## src/rtl/vga_scan_controller.sv

```systemverilog
// VGA raster timing for the pong display: scan counters, registered sync,
// blanked pixel output and a once-per-frame tick at the start of vertical blanking.
module vga_scan_controller #(
   parameter int   H_ACTIVE          = 640,
   parameter int   H_FRONT           = 16,
   parameter int   H_SYNC            = 96,
   parameter int   H_BACK            = 48,
   parameter int   V_ACTIVE          = 480,
   parameter int   V_FRONT           = 10,
   parameter int   V_SYNC            = 2,
   parameter int   V_BACK            = 33,
   parameter logic SYNC_ACTIVE_LEVEL = 1'b0
) (
   input  logic        clk,
   input  logic        rst_n,
   input  logic        pixelEn,
   input  logic [7:0]  pixelIn,
   output logic [15:0] nextX,
   output logic [15:0] nextY,
   output logic        hsync,
   output logic        vsync,
   output logic [7:0]  pixelOut,
   output logic        displayActive,
   output logic        frameTick
);

   localparam logic [15:0] H_LAST   = 16'(H_ACTIVE + H_FRONT + H_SYNC + H_BACK - 1);
   localparam logic [15:0] V_LAST   = 16'(V_ACTIVE + V_FRONT + V_SYNC + V_BACK - 1);
   localparam logic [15:0] H_ACT    = 16'(H_ACTIVE);
   localparam logic [15:0] V_ACT    = 16'(V_ACTIVE);
   localparam logic [15:0] HS_START = 16'(H_ACTIVE + H_FRONT);
   localparam logic [15:0] HS_END   = 16'(H_ACTIVE + H_FRONT + H_SYNC);
   localparam logic [15:0] VS_START = 16'(V_ACTIVE + V_FRONT);
   localparam logic [15:0] VS_END   = 16'(V_ACTIVE + V_FRONT + V_SYNC);

   logic [15:0] hCount_q, hCount_d;
   logic [15:0] vCount_q, vCount_d;
   logic        hsync_q, hsync_d;
   logic        vsync_q, vsync_d;
   logic [7:0]  pixel_q, pixel_d;
   logic        active_q, active_d;
   logic        tick_q, tick_d;

   always_comb begin
      hCount_d = hCount_q + 16'd1;
      vCount_d = vCount_q;
      if (hCount_q == H_LAST) begin
         hCount_d = 16'd0;
         vCount_d = (vCount_q == V_LAST) ? 16'd0 : vCount_q + 16'd1;
      end
   end

   // Output stage decodes the counters as they stand before this edge.
   always_comb begin
      active_d = (hCount_q < H_ACT) && (vCount_q < V_ACT);
      hsync_d  = ((hCount_q >= HS_START) && (hCount_q < HS_END)) ?
                 SYNC_ACTIVE_LEVEL : ~SYNC_ACTIVE_LEVEL;
      vsync_d  = ((vCount_q >= VS_START) && (vCount_q < VS_END)) ?
                 SYNC_ACTIVE_LEVEL : ~SYNC_ACTIVE_LEVEL;
      pixel_d  = active_d ? pixelIn : 8'h00;
      tick_d   = (hCount_q == 16'd0) && (vCount_q == V_ACT);
   end

   always_ff @(posedge clk or negedge rst_n) begin
      if (!rst_n) begin
         hCount_q <= 16'd0;
         vCount_q <= 16'd0;
         hsync_q  <= ~SYNC_ACTIVE_LEVEL;
         vsync_q  <= ~SYNC_ACTIVE_LEVEL;
         pixel_q  <= 8'h00;
         active_q <= 1'b0;
         tick_q   <= 1'b0;
      end else if (pixelEn) begin
         hCount_q <= hCount_d;
         vCount_q <= vCount_d;
         hsync_q  <= hsync_d;
         vsync_q  <= vsync_d;
         pixel_q  <= pixel_d;
         active_q <= active_d;
         tick_q   <= tick_d;
      end
   end

   assign nextX         = hCount_q;
   assign nextY         = vCount_q;
   assign hsync         = hsync_q;
   assign vsync         = vsync_q;
   assign pixelOut      = pixel_q;
   assign displayActive = active_q;
   assign frameTick     = tick_q;

endmodule

```

## config.mk

```make
export PLATFORM = ihp-sg13g2
export DESIGN_NAME = vga_scan_controller
export DESIGN_NICKNAME = d
export VERILOG_FILES = /design/src/rtl/vga_scan_controller.sv
export SDC_FILE = /design/constraint.sdc
export NUM_CORES = 1
export LEC_CHECK = 0
export ABC_CLOCK_PERIOD_IN_PS = 1300
export BUFFER_PORTS_ARGS = -buffer_cell sg13g2_buf_1
export CAP_MARGIN = 25
export CORE_MARGIN = 20
export CORE_UTILIZATION = 48
export DETAILED_ROUTE_END_ITERATION = 10
export GPL_TIMING_DRIVEN = 0
export PLACE_DENSITY = 0.77
export SYNTH_ARGS = -nofsm -noshare
export SYNTH_HDL_FRONTEND = slang
export SYNTH_SLANG_ARGS = --single-unit
```

## constraint.sdc

```tcl
create_clock -name clk -period 1.3 [get_ports clk]
set_input_delay 0.195 -clock clk [delete_from_list [all_inputs] [get_ports clk]]
set_output_delay 0.195 -clock clk [all_outputs]
set_load 0.01 [all_outputs]
```

# Yosys cells after proc, flatten, opt, wreduce, memory -nomap -nowiden
# Cells that the tools add are included.
classes:
  n_lt_le_gt_ge: 6
  eq_ne: 3
  muxes: 5
  n_addsub: 2
  reduce_logical: 6
op_table:
  columns: ["cell", "n"]
  rows:
  - ["16-bit by 1-bit adder with 16-bit output, second input constant", 2]
  - ["16-bit by 10-bit equality test with 1-bit output, second input constant", 2]
  - ["16-bit by 10-bit < comparator with 1-bit output, second input constant", 2]
  - ["16-bit by 9-bit < comparator with 1-bit output, second input constant", 2]
  - ["16-bit two-way mux", 2]
  - ["16-bit by 9-bit equality test with 1-bit output, second input constant", 1]
  - ["16-bit by 10-bit greater-or-equal comparator with 1-bit output, second input constant", 1]
  - ["16-bit by 9-bit greater-or-equal comparator with 1-bit output, second input constant", 1]
  - ["16-bit zero test", 1]
  - ["8-bit two-way mux", 1]
  - ["1-bit logical AND", 4]
  - ["1-bit two-way mux", 2]
  - ["2-bit AND reduction", 1]
totals:
  register_bits: 44
  in_bits: 11
  elab_cells: 29

# Depth between registers and ports, before layout
# Gate-level depths: netlist (run 1).
depth:
  ltp_word: 3
  mapped_depth: 6

# Worst setup path before layout (run 1)
# Ideal clock, no wire load.
synth_timing:
  kind: "reg-to-reg"
  from: "reg hCount_q[0], in the netlist nextX[0]"
  to: "reg hCount_q[15], in the netlist nextX[15]"
  t_arrival_ns: 1.195
  stages_incl_launch_ff: 7
  path_buffers: 1
  setup_slack_ns: -0.019
  synth_period_minus_slack_ns: 1.319
  path_cell_list: "dfrbpq_1 and4_1 buf_8 nand4_1 nor4_2 nand3_1 xnor2_1"
synth_between:
  elab_chain_cells: 2
  elab_cells_between_ends: 3
synth_lines:
  columns: ["element", "line", "rtl"]
  rows:
  - ["from (decl)", "36", "logic [15:0] hCount_q, hCount_d;"]
  - ["from (signal assigned)", "74", "hCount_q <= hCount_d;"]
  - ["16-bit by 1-bit adder with 16-bit output or 16-bit by 10-bit equality test with 1-bit output (tied branches)", "45, 47", null]
  - ["16-bit two-way mux *", "47", "if (hCount_q == H_LAST) begin"]
# Every way passes the cells marked *; elsewhere a longest branch is shown, timed or not.
# A chain may end at the register's enable or synchronous reset.

# Worst setup path in the final report (run 1)
layout_timing:
  from: "reg hCount_q[1], in the netlist nextX[1]"
  to: "reg vCount_q[6], in the netlist nextY[6]"
layout_between:
  elab_chain_cells: 2
layout_lines:
  columns: ["element", "line", "rtl"]
  rows:
  - ["16-bit by 10-bit equality test with 1-bit output", "47", null]
  - ["2-bit AND reduction (no line)", null, null]
  - ["to (signal assigned)", "75", "vCount_q <= vCount_d;"]
  - ["to (decl)", "37", "logic [15:0] vCount_q, vCount_d;"]
# No other way between the ends.

==> results of run 1 <==
==> power by group through the flow <==
stage	sequential (uW)	clock (uW)	combinational [uW]
after detailed placement	2080	0	245
after global placement	2070	0	232
after global routing	2050	630	344
after CTS	2040	571	303
after floorplan	2080	0	114
final	2040	561	314
==> cells in the mapped netlist, types with 3 or more instances <==
master	n	area, sq um
a22oi_1	8	86.8
and2_1	8	72.6
and3_2	3	38.1
dfrbpq_1	44	2160
inv_1	16	87.1
nand2_1	21	152
nand3_1	19	172
nand3b_1	3	38.1
nand4_1	6	65.3
nor2_1	9	65.3
nor3_1	5	45.4
nor4_1	5	54.4
nor4_2	5	109
o21ai_1	6	54.4
xnor2_1	23	334
xor2_1	4	58.1
==> placed cells by master, fill, tap and decap left out <==
cell,Yosys,layout
mux2_1,1,1
nand2_1,21,20
nor4_2,5,7
nand2_2,0,1
nand2b_1,1,1
or3_1,1,1
a22oi_1,8,8
nor4_1,5,3
and2_1,8,8
xnor2_1,23,23
nor3_1,5,3
buf_8,1,3
nand3b_1,3,3
buf_2,0,4
a21o_1,2,2
buf_1,1,81
dfrbpq_2,0,7
xor2_1,4,4
inv_1,16,20
or4_1,1,1
and3_2,3,3
nand3_1,19,19
o21ai_1,6,6
and3_1,1,1
and4_1,1,1
nor3_2,2,4
buf_4,0,11
nor2_1,9,9
dfrbpq_1,44,37
nand4_1,6,6
==> cells by family after synthesis <==
logic type	Yosys count	share of synthesized area (%)
XOR/XNOR	27	10.4
flip-flops	44	57.3
multiplexers	1	0.483
buffers and inverters	18	3.14
AO/OA/AOI/OAI	16	4.43
AND/OR/NAND/NOR	91	24.2
==> repair_timing <==
item	in CTS	in global routing
setup buffers	12	13
cloned	0	0
pin swaps	6	21
endpoints found under the setup margin	20	29
gates resized for setup	6	11
==> area by class of cell <==
cell class | count | area, sq um | area share [%]
Buffer | 2 | 30.8 | 0.662
Multi-Input combinational cell | 135 | 1530 | 32.8
Timing Repair Buffer | 88 | 693 | 14.9
Clock buffer | 9 | 131 | 2.80
Sequential cell | 44 | 2170 | 46.6
Clock inverter | 4 | 21.8 | 0.467
Inverter | 16 | 87.1 | 1.87
==> registers in the layout, indices dropped and copies added (netlist names) <==
signal         count
displayActive      1
vsync              1
frameTick          1
nextX             16
hsync              1
nextY             16
pixelOut           8
==> stage by stage <==
step | hold WS, ps | area, sq um
2_1_floorplan | 263 | 3760
3_3_place_gp | 274 | 4150
3_5_place_dp | 283 | 4220
4_1_cts | 131 | 4500
5_1_grt | 130 | 4660
6_report | 136 | 4660
==> per-layer routing <==
layer	part of all wire, %	GRT usage [%]	routed length (microns)	up-vias
Metal2	55	16.1	4180	780
Metal5	0	0	0	-
Metal1	-	-	-	922
Metal4	1.2	0	87	0
Metal3	43	9.51	3270	23
==> worst paths after layout <==
path	from	to	slack [ps]	cells past startpoint
hold / removal	pixelIn[5]	pixelOut[5]$_DFFE_PN0P_	140	3
min in group asynchronous	rst_n	nextY[6]$_DFFE_PN0P_	310	2
max in group asynchronous	rst_n	nextX[14]$_DFFE_PN0P_	650	3
hold reg to reg	vsync$_DFFE_PN1P_	vsync$_DFFE_PN1P_	290	2
setup / recovery	nextX[1]$_DFFE_PN0P_	nextY[6]$_DFFE_PN0P_	-10	7
setup reg to reg	nextX[1]$_DFFE_PN0P_	nextY[6]$_DFFE_PN0P_	-10	7
==> worst max-delay path: cells and delay by family, from the launching register on <==
kind                   cells  cell delay, ps
buffers and inverters      2             190
AND/OR/NAND/NOR            4             690
flip-flops                 1             190
XOR/XNOR                   1             120
==> results.toml, run 1 <==
[sta]
period_minus_slack_ps = 1310
setup_viol = 2
hold_viol = 0
clock_skew_ps = 5.35
max-slew-margin-rel_pct = 89.9
clock.fmax_mhz = 761
layout_setup_ws_ps = -14.9
slew_violations = 0
min_period_over_period_pct = 101
setup_tns_ps = -16.3
drv_fanout = 0
rsz0062_at_grt = "yes"
tightest_slew_ps = 254

[synthesis]
synth-seq-cells = 44
ys.flop_type = "dfrbpq_1"
synth.distinct_cells = 26
ys_warn_count = 1
ys_seq_area_share_pct = 57.3
synth.net_count = 208
synthCells = 197
syn_area_sq_um = 3760
syn_area_per_cell_sq_um = 19.1

[cts]
clock_latency_ps = 230
cts.sinks = 44
hold_buffers = 0
clk_pin_slew_ps = 40
cts_buffers = 9
clockBufferDepth = 2
htreeDepth = 3
cts_root_buf = "buf_4"
cts_tree = "done"

[floorplanning]
die_h_microns = 129
die_w_microns = 129
core_area_sq_um = 7340
pin_count = 55
taps = 0
die_area_sq_um = 16500
num_rows = 22
floorplan.initialDensity_pct = 51.2

[pwr]
p_int_uw = 2370
p_switching_uw = 548
pwr-share-comb_pct = 10.8
power.total_uw = 2920
pwr-share-clk_pct = 19.2
p_leak_uw = 0.188
netSwitchingFraction_pct = 18.8
seq_power_share_pct = 70.0
cellPowerDensity_nw_per_um2 = 627
ir_worst_vdd_mv = 6.07

[route]
avgViaCountPerCell = 5.79
vias = 1725
drc = 0
drt_iter0_drc = 100
wl_per_cell_microns = 25.3
drtAntennaViolNets = 0
firstDrtPassIters = 4
totalWireLength_mm = 7.53

[global_route]
grt_remaining_overflow = 0
grt_max_degree = 9
grt_pass1_wl_mm = 11.1
grt_pass1_vias = 1685
track_usage_pct = 6.19
antenna_found_initial = 0

[setup_path]
critPathSlowestCell = "nor3_2"
critical_path_class = "flip-flop to flip-flop"
crit_path_cell_trace = "and4_1, buf_8, nand3_1, buf_1, nor3_2, nand4_1, xnor2_1"
critical_path.max_stage_delay_ps = 210
cp.arrival_ps = 1430
end_kind = "flip-flop"
crit_path_max_fanout = 6
start_kind = "flip-flop"
cp.required_ps = 1410

[run_status]
outcome = "finished with violations"
violations = "setup timing"

[place]
hpwlAfterDp_mm = 5.56
dp_slack_ps = -298
place_congestion = 0.484
placed_cells = 260
port_buffers = 54

[cells_and_area]
fill_cells = 386
syn_to_final_growth_pct = 23.9
fin_util_pct = 63.4
nets = 307
fin_cells = 298
n_antenna_cell = 0
drive_gt1_share_pct = 13.4

[job]
max-cap-violations = 0

[min_path]
hold_path_class = "primary input to flip-flop"
(Power assumes the default switching activity.)
==> inputs of run 2 (changes only) <==
--- a/config.mk
+++ b/config.mk
@@ -6,13 +6,15 @@
 export NUM_CORES = 1
 export LEC_CHECK = 0
 export ABC_CLOCK_PERIOD_IN_PS = 1300
-export BUFFER_PORTS_ARGS = -buffer_cell sg13g2_buf_1
+export BUFFER_PORTS_ARGS = -buffer_cell sg13g2_buf_2
 export CAP_MARGIN = 25
+export CELL_PAD_IN_SITES_DETAIL_PLACEMENT = 1
+export CELL_PAD_IN_SITES_GLOBAL_PLACEMENT = 1
 export CORE_MARGIN = 20
-export CORE_UTILIZATION = 48
+export CORE_UTILIZATION = 39
 export DETAILED_ROUTE_END_ITERATION = 10
 export GPL_TIMING_DRIVEN = 0
-export PLACE_DENSITY = 0.77
+export PLACE_DENSITY_LB_ADDON = 0.1
 export SYNTH_ARGS = -nofsm -noshare
 export SYNTH_HDL_FRONTEND = slang
 export SYNTH_SLANG_ARGS = --single-unit
==> results.toml, run 2 (synthesis results as in run 1) <==
[run_status]
outcome = "finished, final reports clean"

[cells_and_area]
drive_gt1_share_pct = 32.7
fin_area_sq_um = 4760
n_antenna_cell = 0
syn_to_final_growth_pct = 26.5
nets = 309
fill_cells = 637
layout_commonest_cell = "buf_2"
layout_common_cells = "buf_2 (59), dfrbpq_1 (32), buf_1 (29)"

[sta]
clock.fmax_mhz = 789
setup_tns_ps = 0
drv_fanout = 0
rsz0062_at_grt = "yes"
setup_viol = 0
min_period_over_period_pct = 97.5
max-slew-margin-rel_pct = 90.0
clock_skew_ps = 3.66
layout_setup_ws_ps = 32.1
tightest_slew_ps = 250
hold_viol = 0
whs_ps = 143
period_minus_slack_ps = 1270
slew_violations = 0

[route]
drc = 0
drt_iter0_drc = 74
firstDrtPassIters = 4
drtAntennaViolNets = 0
wl_per_cell_microns = 27.2
totalWireLength_mm = 8.15
vias = 1721
avgViaCountPerCell = 5.74

[cts]
cts.sinks = 44
clock_latency_ps = 230
htreeDepth = 3
hold_buffers = 0
clockBufferDepth = 2
cts_tree = "done"
clk_pin_slew_ps = 50
cts_buffers = 9
cts_root_buf = "buf_4"

[setup_path]
end_kind = "flip-flop"
rr_endpoint = "nextY[9]$_DFFE_PN0P_"
cp.arrival_ps = 1380
critPathSlowestCell = "dfrbpq_2"
crit_buf_inv = 3
start_kind = "flip-flop"
critical_path.max_stage_delay_ps = 190
critical_path_class = "flip-flop to flip-flop"
cp.required_ps = 1410
crit_family = "simple AND/OR/NAND/NOR gates"
rrSetupSlack_ps = 30
crit_path_max_fanout = 5
r2r_cells = 8
r2r_start = "nextX[0]$_DFFE_PN0P_"
crit_path_cell_trace = "and4_1, nand3_1, buf_2, buf_1, nor3_2, buf_1, nand3_1, nand3_1"
cpMostUsedCell = "nand3_1"

[place]
dp_slack_ps = -267
dpl_cell_area_sq_um = 4320
port_buffers = 54
hpwlAfterDp_mm = 5.98
place_congestion = 0.515

[global_route]
grt_pass1_vias = 1857
antenna_found_initial = 0
grt_pass1_wl_mm = 12.6
grt_max_degree = 9
use_metal4_pct = 0
top_usage_layer = "Metal2"
grt_remaining_overflow = 0
use_metal3_pct = 8.92
track_usage_pct = 5.94
grt.metal2_usage_pct = 15.7

[floorplanning]
pin_count = 55
taps = 0
floorplan.initialDensity_pct = 40.6
die_area_sq_um = 19100
num_rows = 25
die_w_microns = 138
core_area_sq_um = 9250
die_h_microns = 138

[pwr]
p_leak_uw = 0.276
ir_worst_vdd_mv = 7.07
power.total_uw = 2970
cellPowerDensity_nw_per_um2 = 624

[min_path]
hold_path_class = "primary input to flip-flop"
whs_path_depth = 3
min_to = "pixelOut[5]$_DFFE_PN0P_"
min_from = "pixelIn[5]"

[job]
max-cap-violations = 0
==> run 2: cell count changes in the layout (fill, tap and decap cells not counted), sizes merged <==
| cell | change |
|---|---|
| buf | +2 |
==> run 2: worst max path at each step <==
stage / from / end / slack [ps] / cells after the start
global placement: pixelEn / nextX[15]$_DFFE_PN0P_ / -270 / 7
detailed placement: pixelEn / nextX[15]$_DFFE_PN0P_ / -270 / 7
finish: nextX[0]$_DFFE_PN0P_ / nextY[9]$_DFFE_PN0P_ / 30 / 8
global route: nextX[14]$_DFFE_PN0P_ / nextY[15]$_DFFE_PN0P_ / -60 / 7
CTS: nextX[2]$_DFFE_PN0P_ / nextY[15]$_DFFE_PN0P_ / -30 / 8
floorplan: nextX[0]$_DFFE_PN0P_ / nextX[15]$_DFFE_PN0P_ / 7 / 6
==> run 2: cell type report <==
cell class,instances,area [sq um],share of cell area [%]
Buffer,1,7.26,0.153
Clock inverter,4,21.8,0.458
Sequential cell,44,2180,45.8
Timing Repair Buffer,91,815,17.1
Inverter,16,87.1,1.83
Multi-Input combinational cell,135,1520,31.9
Clock buffer,9,131,2.75
==> run 2: worst register-to-register path, stage by stage, from the launching register on <==
cell and delay [ps]:
dfrbpq_2 190, and4_1 190, nand3_1 130, buf_2 120, buf_1 70, nor3_2 180
buf_1 130, nand3_1 80, nand3_1 60
==> run 2: through the flow <==
| stage | utilization [%] | cells |
|---|---|---|
| floorplan | - | 197 |
| global placement | 45.9 | 251 |
| detailed placement | 46.7 | 261 |
| CTS | 49.7 | 286 |
| global route | 51.4 | 300 |
| finish | 51.4 | 300 |
==> run 2: where the power goes <==
group          switching [uW]  internal, uW
logic                     181           169
clock network             304           264
registers                83.3          1970
==> run 2: what timing repair did <==
action | 4_1_cts | 5_1_grt
setup buffers | 12 | 15
pin swaps | 10 | 17
gates cloned | 0 | 0
gates resized for setup | 5 | 15
setup endpoints to repair | 23 | 31
==> run 2: routing by layer <==
metal	vias up	routed length (microns)
Metal1	922	-
Metal2	791	4710
Metal3	8	3400
Metal4	0	45
Metal5	-	0
==> inputs of run 3 (changes only) <==
--- a/config.mk
+++ b/config.mk
@@ -10,11 +10,10 @@
 export CAP_MARGIN = 25
 export CELL_PAD_IN_SITES_DETAIL_PLACEMENT = 1
 export CELL_PAD_IN_SITES_GLOBAL_PLACEMENT = 1
-export CORE_MARGIN = 20
 export CORE_UTILIZATION = 39
 export DETAILED_ROUTE_END_ITERATION = 10
 export GPL_TIMING_DRIVEN = 0
-export PLACE_DENSITY_LB_ADDON = 0.1
+export PLACE_DENSITY = 0.85
 export SYNTH_ARGS = -nofsm -noshare
 export SYNTH_HDL_FRONTEND = slang
 export SYNTH_SLANG_ARGS = --single-unit
==> results.toml, run 3 (synthesis results as in run 1) <==
[cells_and_area]
syn_to_final_growth_pct = 27.6
fin_util_pct = 51.8
nets = 316
layout_common_cells = "buf_2 (63), dfrbpq_1 (36), buf_1 (33)"
fill_cells = 640
layout_commonest_cell = "buf_2"
drive_gt1_share_pct = 32.2
fin_cells = 307
n_antenna_cell = 0

[place]
place_congestion = 0.473
hpwlAfterDp_mm = 6.00
placed_cells = 260
port_buffers = 54

[setup_path]
r2r_start = "nextX[11]$_DFFE_PN0P_"
crit_path_max_fanout = 6
cp.arrival_ps = 1510
critical_path_class = "flip-flop to flip-flop"
cp.required_ps = 1400
start_kind = "flip-flop"
end_kind = "flip-flop"
cp-startpoint = "nextX[11]$_DFFE_PN0P_"

[sta]
max-slew-margin-rel_pct = 89.8
rsz0062_at_grt = "yes"
drv_fanout = 0
layout_setup_ws_ps = -108
tightest_slew_ps = 255
clock.fmax_mhz = 710
clock_skew_ps = 5.92
slew_violations = 0
hold_viol = 0
setup_viol = 17
period_minus_slack_ps = 1410
min_period_over_period_pct = 108

[global_route]
grt_max_degree = 9
grt_pass1_wl_mm = 13.4
antenna_found_initial = 0
track_usage_pct = 6.93
grt_remaining_overflow = 0
grt_pass1_vias = 1891

[cts]
cts.sinks = 44
cts_buffers = 9
clockBufferDepth = 2
clk_pin_slew_ps = 50
cts_root_buf = "buf_4"
clock_latency_ps = 230
hold_buffers = 0
cts_tree = "done"
htreeDepth = 3

[pwr]
seq_power_share_pct = 69.1
p_leak_uw = 0.271
pwr-share-clk_pct = 19.3
pwr-share-comb_pct = 11.6
netSwitchingFraction_pct = 19.3
p_switching_uw = 573
ir_worst_vdd_mv = 6.36
p_int_uw = 2390
cellPowerDensity_nw_per_um2 = 617

[floorplanning]
core_area_sq_um = 9250
die_w_microns = 133
num_rows = 25
pin_count = 55
taps = 0
die_area_sq_um = 17700
floorplan.initialDensity_pct = 40.6
die_h_microns = 133

[route]
firstDrtPassIters = 4
drt_iter0_drc = 125
drc = 0
drtAntennaViolNets = 0
totalWireLength_mm = 9.03
wl_per_cell_microns = 29.4
vias = 1867
avgViaCountPerCell = 6.08

[min_path]
hold_path_class = "primary input to flip-flop"
min_from = "pixelIn[2]"

[job]
max-cap-violations = 0

[run_status]
outcome = "finished with violations"
violations = "setup timing"
[run 3: worst paths after layout]
kind / to / slack (ps) / depth (start not counted)
max in group asynchronous: pixelOut[0]$_DFFE_PN0P_ / 440 / 4
worst min register to register: vsync$_DFFE_PN1P_ / 290 / 2
worst max register to register: nextY[11]$_DFFE_PN0P_ / -110 / 8
worst max-delay path: nextY[11]$_DFFE_PN0P_ / -110 / 8
worst min-delay path: pixelOut[2]$_DFFE_PN0P_ / 150 / 3
min in group asynchronous: nextX[4]$_DFFE_PN0P_ / 310 / 2
[run 3: power groups by stage]
stage	Sequential (uW)	Clock (uW)	Combinational, uW
finish	2050	570	344
detailed placement	2080	0	276
CTS	2040	582	339
global route	2060	636	371
global placement	2080	0	261
floorplan	2080	0	114
[run 3: layer usage]
| metal | vias to the layer above | wire length, microns | global-route usage [%] |
|---|---|---|---|
| Metal1 | 936 | - | - |
| Metal2 | 877 | 5100 | 19.6 |
| Metal3 | 51 | 3550 | 9.41 |
| Metal4 | 3 | 354 | 0 |
| Metal5 | - | 24 | 0 |
[run 3: cell type report]
| class | instances | area (sq um) | area share [%] |
|---|---|---|---|
| sequential | 44 | 2170 | 45.2 |
| multi-input combinational | 135 | 1520 | 31.8 |
| clock inverter | 4 | 21.8 | 0.454 |
| buffer | 1 | 7.26 | 0.151 |
| inverter | 16 | 87.1 | 1.82 |
| clock buffer | 9 | 131 | 2.72 |
| timing repair buffer | 98 | 856 | 17.9 |
[run 3: worst max-delay path, stage by stage (launching register included)]
cell and delay [ps]:
dfrbpq_2 200, nor4_2 200, buf_2 130, nand3_1 130
buf_2 130, nor4_2 110, buf_2 150, nand3_1 110
xnor2_1 130
[run 3: timing repair]
item                                    4_1_cts  5_1_grt
pin swaps                                     9       16
resized for setup                            11       11
setup buffers                                27        9
gates cloned                                  0        0
endpoints found under the setup margin       26       31
[run 3: metrics by stage]
stage | cell area, sq um | setup TNS [ps] | total power, uW | hold slack, ps | setup WS, ps
3_5_place_dp | 4310 | -3010 | 2360 | 287 | -255
6_report | 4800 | -1010 | 2960 | 146 | -108
4_1_cts | 4700 | -32.7 | 2960 | 134 | -18.2
5_1_grt | 4800 | -2540 | 3060 | 136 | -183
3_3_place_gp | 4250 | -2720 | 2340 | 276 | -229
2_1_floorplan | 3760 | 0 | 2190 | 263 | 6.90
